$ cat config.mk
export PLATFORM = asap7
export DESIGN_NAME = interrupt_context_unit
export DESIGN_NICKNAME = d
export VERILOG_FILES = /design/src/rtl/interrupt_context_unit.sv
export SDC_FILE = /design/constraint.sdc
export NUM_CORES = 1
export LEC_CHECK = 0
export BUFFER_PORTS_ARGS = -buffer_cell BUFx2_ASAP7_75t_R
export CAP_MARGIN = 20
export CORE_MARGIN = 2.5
export CORE_UTILIZATION = 35
export CORNER = BC
export DETAILED_ROUTE_END_ITERATION = 8
export SETUP_SLACK_MARGIN = 20.0
export SYNTH_ARGS = -nofsm -noshare
export SYNTH_HDL_FRONTEND = slang
export SYNTH_SLANG_ARGS = --single-unit
$ cat constraint.sdc
# times in ps, capacitances in fF
create_clock -name clk -period 150 [get_ports clk]
set_input_delay 30 -clock clk [delete_from_list [all_inputs] [get_ports clk]]
set_output_delay 30 -clock clk [all_outputs]
set_load 5 [all_outputs]
$ cat src/rtl/interrupt_context_unit.sv
// Interrupt context unit: sticky cause latch, SR ownership, context save and PC vectoring.
// Optional INTCTX_COUNT_EN adds irq_count_o, a free-running count of accepted interrupts.
module interrupt_context_unit #(
  parameter int          N_CAUSE   = 23,
  parameter logic [31:0] ISR_BASE  = 32'h0000_0100,
  parameter int          VEC_SHIFT = 5,
  parameter logic [31:0] SR_RESET  = 32'h0000_0000
) (
  input  logic               clk,
  input  logic               rst_n,
  input  logic [N_CAUSE-1:0] ev_i,
  output logic [N_CAUSE-1:0] ca_o,
  output logic [31:0]        sr_o,
  input  logic [N_CAUSE-1:0] mca_i,
  input  logic               jisr_i,
  input  logic [4:0]         il_i,
  input  logic               eret_i,
  input  logic [31:0]        pc_i,
  input  logic               sr_we_i,
  input  logic [31:0]        sr_wdata_i,
  output logic               pc_load_o,
  output logic [31:0]        pc_next_o,
  output logic [31:0]        epc_o,
  output logic [31:0]        esr_o,
  output logic [N_CAUSE-1:0] eca_o,
  output logic [4:0]         eil_o,
  output logic               in_isr_o
`ifdef INTCTX_COUNT_EN
  ,
  output logic [31:0]        irq_count_o
`endif
);

  typedef enum logic [1:0] {
    ST_RUN,
    ST_VECTOR,
    ST_HANDLER,
    ST_RETURN
  } state_t;

  localparam logic [N_CAUSE-1:0] CA_ONE = N_CAUSE'(1);

  state_t             state_q, state_d;
  logic               take_jisr;
  logic               take_eret;
  logic               sr_wr;
  logic [N_CAUSE-1:0] clr;
  logic [31:0]        vec_addr;

  always_comb begin
    state_d   = state_q;
    take_jisr = 1'b0;
    take_eret = 1'b0;
    sr_wr     = 1'b0;
    unique case (state_q)
      ST_RUN: begin
        if (jisr_i) begin
          take_jisr = 1'b1;
          state_d   = ST_VECTOR;
        end else begin
          sr_wr = sr_we_i;
        end
      end
      ST_VECTOR: state_d = ST_HANDLER;
      ST_HANDLER: begin
        if (eret_i) begin
          take_eret = 1'b1;
          state_d   = ST_RETURN;
        end else begin
          sr_wr = sr_we_i;
        end
      end
      ST_RETURN: state_d = ST_RUN;
      default:   state_d = ST_RUN;
    endcase
  end

  // Out-of-range levels shift the one past the top bit, so nothing clears.
  always_comb begin
    clr = '0;
    if (take_jisr) clr = CA_ONE << il_i;
  end

  assign vec_addr = ISR_BASE + ({27'd0, il_i} << VEC_SHIFT);

  always_ff @(posedge clk or negedge rst_n) begin
    if (!rst_n) begin
      state_q   <= ST_RUN;
      ca_o      <= '0;
      sr_o      <= SR_RESET;
      epc_o     <= '0;
      esr_o     <= '0;
      eca_o     <= '0;
      eil_o     <= '0;
      pc_next_o <= '0;
    end else begin
      state_q <= state_d;
      ca_o    <= (ca_o & ~clr) | ev_i;
      if (take_jisr) begin
        epc_o     <= pc_i;
        esr_o     <= sr_o;
        eca_o     <= mca_i;
        eil_o     <= il_i;
        sr_o      <= '0;
        pc_next_o <= vec_addr;
      end else if (take_eret) begin
        sr_o      <= esr_o;
        pc_next_o <= epc_o;
      end else if (sr_wr) begin
        sr_o <= sr_wdata_i;
      end
    end
  end

  assign pc_load_o = (state_q == ST_VECTOR) || (state_q == ST_RETURN);
  assign in_isr_o  = (state_q == ST_VECTOR) || (state_q == ST_HANDLER);

`ifdef INTCTX_COUNT_EN
  always_ff @(posedge clk or negedge rst_n) begin
    if (!rst_n)         irq_count_o <= '0;
    else if (take_jisr) irq_count_o <= irq_count_o + 32'd1;
  end
`endif

endmodule

==> flow_summary.json, run 1 <==
{
  "outcome": "finished, violations left",
  "violations": "negative setup slack",
  "fin_area_um2": 228,
  "slew_headroom_pct": 75.7,
  "maxSlewViolCount": 0,
  "hold_viol_final": 0,
  "fp.coreArea_um2": 362,
  "crit_path_end_kind": "primary output",
  "antenna_left": 0,
  "cp_max_fo": 2,
  "reg2reg_to": "ca_o[17]",
  "grt_pass1_vias": 11800,
  "clk_pin_slew_ps": 16,
  "timing.rr.start": "state_q[0]",
  "worstRegToRegCells": 9,
  "r2r_slack_ps": -53,
  "fin_crit_ps": 207,
  "dp_hpwl_mm": 3.14,
  "dp_slack_ps": -22.3,
  "clockBufferDepth": 2,
  "port_buffers": 300,
  "fmax_ghz": 4.83,
  "place_area_um2": 166,
  "min_from": "sr_wdata_i[7]",
  "ys_warn_count": 1,
  "final_nets": 2026,
  "drc": 0,
  "hold_end": "sr_o[7]",
  "drt-total-wl_mm": 4.89,
  "drv_cap": 0,
  "p_per_area_mw_per_mm2": 63000,
  "clock_latency_ps": 65,
  "vias": 13000,
  "num_rows": 70,
  "drive_above_1_share_pct": 60.5,
  "arrival_ps": 177,
  "finalWorstSetupSlack_ps": -57.2,
  "syn_avg_cell_area_um2": 0.142,
  "drtIter0Drc": 255,
  "min_path_cells": 4,
  "io_pins": 301,
  "diodes": 0,
  "ir_drop_uv": 16000,
  "nFillCells": 1694,
  "gp_congestion": 0.558,
  "grt.total_usage_pct": 9.67,
  "die_area_um2": 587,
  "grt_overflow_total": 0,
  "netlist_area_um2": 129,
  "cts_buffers": 17,
  "htreeDepth": 4,
  "critical_path_class": "reg2out",
  "initial_core_util_pct": 35.7,
  "viasPerCell": 6.31,
  "netlist_instances": 912,
  "synth_cell_types": 26,
  "wire_per_inst_um": 2.37,
  "worst_hold_path_type": "in2reg",
  "required_ps": 120,
  "area_delta_synth_final_pct": 76.2,
  "grt_max_degree": 33,
  "setup_viol": 361,
  "firstDrtPassIters": 4,
  "fp.dieW_um": 24.2,
  "grt_setup_unrepaired": "yes",
  "cts_tree": "done",
  "grt_pass1_wl_mm": 7.07,
  "clock-sinks": 181,
  "p_leak_uw": 0.137,
  "start_kind": "flip-flop",
  "finClkSkew_ps": 4.34,
  "min_period_over_period_pct": 138,
  "synth_seq_area_share_pct": 53.0,
  "root_buffer": "BUFx4",
  "synth_seq_cells": 181,
  "die_h_um": 24.2,
  "worst_slew_pin_slew_ps": 77.8
}
[per-layer routing]
layer	wire, µm	GRT usage (%)
M3	2340	19.5
M5	259	3.20
M4	651	4.55
M2	1640	20.1
M7	0	0
M6	0	0
[kinds of logic after synthesis]
logic type | share of synthesized area, %
AO/OA/AOI/OAI | 23.5
XOR/XNOR | 0.372
AND/OR/NAND/NOR | 11.4
buffers and inverters | 11.7
flip-flops | 53.0
other | 0.0338
[worst max path at each step]
stage,startpoint,end
CTS,state_q[0],in_isr_o
global placement,state_q[1],epc_o[27]
floorplan,state_q[1],in_isr_o
finish,state_q[1],in_isr_o
global route,state_q[0],in_isr_o
detailed placement,state_q[1],epc_o[27]
[final cells by class]
type | count | area (µm²) | share of cell area (%)
multi-input combinational | 454 | 52.3 | 22.9
inverter | 219 | 10.1 | 4.44
tap | 140 | 4.08 | 1.79
timing repair buffer | 852 | 79.7 | 35.0
tie | 181 | 7.92 | 3.47
clock inverter | 8 | 0.744 | 0.326
sequential | 181 | 68.6 | 30.1
clock buffer | 24 | 4.51 | 1.98
[placed cells by master (no fill, tap or decap), types with 3 or more instances in the layout]
cell / Yosys / layout
AOI21x1: 3 / 3
BUFx6f: 3 / 106
TIEHIx1: 1 / 181
OA21x2: 69 / 69
BUFx12f: 4 / 21
AND3x4: 0 / 3
INVx2: 1 / 33
INVx3: 1 / 3
BUFx10: 0 / 16
BUFx8: 0 / 3
BUFx4f: 2 / 8
INVx4: 0 / 3
AND2x4: 0 / 60
AO21x1: 123 / 122
NAND2x1: 54 / 17
AND3x1: 11 / 10
AO22x2: 0 / 32
INVx1: 217 / 184
DFFASRHQNx1: 181 / 181
OR3x1: 29 / 28
XOR2x2: 3 / 3
OAI22x1: 32 / 32
NAND2x2: 1 / 38
OR2x2: 3 / 3
BUFx3: 10 / 379
OA211x2: 27 / 27
BUFx2: 40 / 339
INVx5: 0 / 4
[flip-flops by register name, indices dropped and copies added, names as in the netlist]
signal and count:
epc_o 32, esr_o 32, pc_next_o 32, sr_o 32, ca_o 23, eca_o 23, eil_o 5, state_q 2
[what timing repair did]
item | CTS | global route
hold buffers | 218 | 0
gates resized for setup | 458 | 91
gates cloned | 28 | 1
endpoints found under the setup margin | 361 | 362
pin swaps | 67 | 63
hold endpoints to repair | 137 | 0
setup buffers | 170 | 69
[per-stage QoR]
stage                     TNS (ps)  instances  hold WS [ps]  util, %  power, µW
after detailed placement     -2855       1541          39.9     45.8       9440
after CTS                    -9802       1989          1.04     60.3      13600
after floorplan              -1744       1092          13.1        -       7910
after global placement       -2696       1541          39.4     45.8       9420
after global routing        -12235       2059         0.395     62.9      14800
final                       -10173       2059          4.17     62.9      14400
[Yosys cell counts]
master | instances | share of area [%]
AOI21x1 | 3 | 0.27
OAI22x1 | 32 | 3.6
BUFx3 | 10 | 0.68
AND2x2 | 61 | 4.1
OA21x2 | 69 | 5.4
TIEHIx1 | 1 | 0.034
AND5x2 | 2 | 0.45
AND3x1 | 11 | 0.74
DFFASRHQNx1 | 181 | 53
BUFx2 | 40 | 2.3
AO21x1 | 123 | 8.3
BUFx4f | 2 | 0.18
INVx1 | 217 | 7.3
AO211x2 | 1 | 0.18
BUFx12f | 4 | 0.81
NAND2x2 | 1 | 0.11
OR2x2 | 3 | 0.20
OA211x2 | 27 | 2.4
NAND2x1 | 54 | 3.7
INVx2 | 1 | 0.045
OR3x1 | 29 | 2.0
AO22x1 | 32 | 3.2
NOR2x2 | 1 | 0.11
BUFx6f | 3 | 0.34
INVx3 | 1 | 0.056
XOR2x2 | 3 | 0.37
[critical path, stage by stage (launching register included)]
cell and delay, ps:
DFFASRHQNx1 44, BUFx3 18, BUFx6f 12, XOR2x2 24, BUFx6f 14
[power breakdown]
group          total [µW]  switching, µW  internal [µW]
clock network        1590            729            860
logic                9430           4370           5060
registers            3340            383           2950
total               14400           5490           8870
Note: power is estimated with default switching activity, not from simulation.
==> run 2, diff against run 1 <==
Settings changed: MAX_ROUTING_LAYER set to M5.
Clock period 150 ps to 228 ps, I/O delays scaled along.
==> flow_summary.json, run 2 (same netlist as run 1, synthesis figures left out) <==
{
  "outcome": "finished, final reports clean",
  "cp_max_fo": 2,
  "critical_path_class": "reg2out",
  "start_kind": "flip-flop",
  "wl_m2_mm": 1.45,
  "worstRegToRegCells": 8,
  "cts_tree": "done",
  "min_period_over_period_pct": 93.2,
  "diodes": 0,
  "grt_max_degree": 52,
  "required_ps": 182,
  "dp_hpwl_mm": 2.93,
  "firstDrtPassIters": 4,
  "ir_drop_uv": 8590,
  "area_delta_synth_final_pct": 32.2,
  "grt_pass1_vias": 9002,
  "die_h_um": 24.2,
  "drt-total-wl_mm": 3.98,
  "min_path_cells": 3,
  "final_common_cell": "BUFx2",
  "drc": 0,
  "fp.coreArea_um2": 362,
  "slew_headroom_pct": 57.4,
  "p_leak_uw": 0.0821,
  "hold_viol_final": 0,
  "maxSlewViolCount": 0,
  "clock_latency_ps": 64,
  "io_pins": 301,
  "crit_path_end_kind": "primary output",
  "vias": 10300,
  "final_cell_mix": "BUFx2, INVx1, DFFASRHQNx1, TIEHIx1, AO21x1",
  "port_buffers": 300,
  "die_area_um2": 587,
  "fin_tns_setup_ps": 0,
  "worst_hold_path_type": "in2reg",
  "grt_setup_unrepaired": "yes",
  "nFillCells": 1999,
  "clockBufferDepth": 2,
  "p_per_area_mw_per_mm2": 41700,
  "grt.total_usage_pct": 10.4,
  "drv_cap": 0,
  "worst_slew_pin_slew_ps": 136,
  "fp.dieW_um": 24.2,
  "gp_congestion": 0.597,
  "antenna_left": 0,
  "finClkSkew_ps": 4.44,
  "setup_viol": 0,
  "root_buffer": "BUFx4",
  "arrival_ps": 167,
  "wl_m3_mm": 1.72,
  "drive_above_1_share_pct": 40.5,
  "viasPerCell": 6.48,
  "num_rows": 70,
  "drtIter0Drc": 210,
  "clock-sinks": 181,
  "fin_crit_ps": 213,
  "initial_core_util_pct": 35.7,
  "cts_buffers": 17,
  "wl_m4_um": 564,
  "fmax_ghz": 4.71,
  "grt_overflow_total": 0,
  "clk_pin_slew_ps": 14,
  "final_nets": 1552,
  "wire_per_inst_um": 2.52,
  "htreeDepth": 4,
  "hold_slack_ps": 4.24,
  "grt_pass1_wl_mm": 5.76
}
run 2: changes by cell type in the layout (fill, tap and decap cells not counted), moves of 8 or more:
cell / before / now
INVx1: 184 / 217
NAND2x2: 38 / 3
AND2x4: 60 / 0
AND2x2: 1 / 61
AO22x1: 0 / 32
BUFx12f: 21 / 0
INVx2: 33 / 1
AO22x2: 32 / 0
BUFx4f: 8 / 0
BUFx3: 379 / 23
BUFx6f: 106 / 18
NAND2x1: 17 / 52
run 2: final cells by class:
class,count,area [µm²],share of cell area (%)
clock buffers,26,4.81,2.81
clock inverters,5,0.423,0.247
inverters,219,9.64,5.63
multi-input cells,453,45.9,26.8
flip-flops and latches,181,68.6,40.1
well taps,140,4.08,2.39
tie cells,181,7.92,4.63
repair buffers,379,29.7,17.3
run 2: repair_timing:
action                                  CTS  global route
pin swaps                                 1             2
setup buffers                             4             8
cloned                                    1             1
hold buffers                             26            12
resized for setup                         3             8
endpoints found under the setup margin    2            41
endpoints found under the hold margin    30            12
run 2: per-layer routing:
layer | up-vias | track usage (%) | part of all wire [%]
M6 | 0 | - | 0
M3 | 730 | 14.2 | 43
M4 | 179 | 4.54 | 14
M2 | 5599 | 17.5 | 36
M5 | 0 | 3.19 | 6.3
M7 | - | - | 0
M1 | 3753 | - | -
run 2: path summary, 6_finish.rpt:
| check | start | to | slack (ps) |
|---|---|---|---|
| worst min register to register | eil_o[3] | eil_o[3] | 40 |
| min in group asynchronous | rst_n | epc_o[22] | 8 |
| worst max register to register | state_q[0] | sr_o[27] | 16 |
| worst max-delay path | state_q[1] | in_isr_o | 15 |
| worst min-delay path | pc_i[12] | epc_o[12] | 4 |
| max in group asynchronous | rst_n | eca_o[14] | 137 |
run 2: metrics by stage:
| stage | util, % | cells | worst slack (ps) | total power [µW] | instance area, µm² |
|---|---|---|---|---|---|
| 6_report | 47.2 | 1584 | 15.5 | 7140 | 171 |
| 4_1_cts | 46.7 | 1563 | 11.7 | 7150 | 169 |
| 5_1_grt | 47.2 | 1584 | 7.09 | 7400 | 171 |
| 3_3_place_gp | 44.6 | 1501 | 28.9 | 6040 | 161 |
| 2_1_floorplan | - | 1092 | 38.9 | 5080 | 137 |
| 3_5_place_dp | 44.6 | 1501 | 23.3 | 6060 | 161 |
run 2: worst max-delay path, cell delays in order, from the launching register on:
cell and delay, ps:
DFFASRHQNx1 46, BUFx6f 17, XOR2x2 25, BUFx6f 14
run 2: report_power, final:
group	internal, µW	switching, µW
Clock	591	447
Combinational	1630	2260
Sequential	1940	267
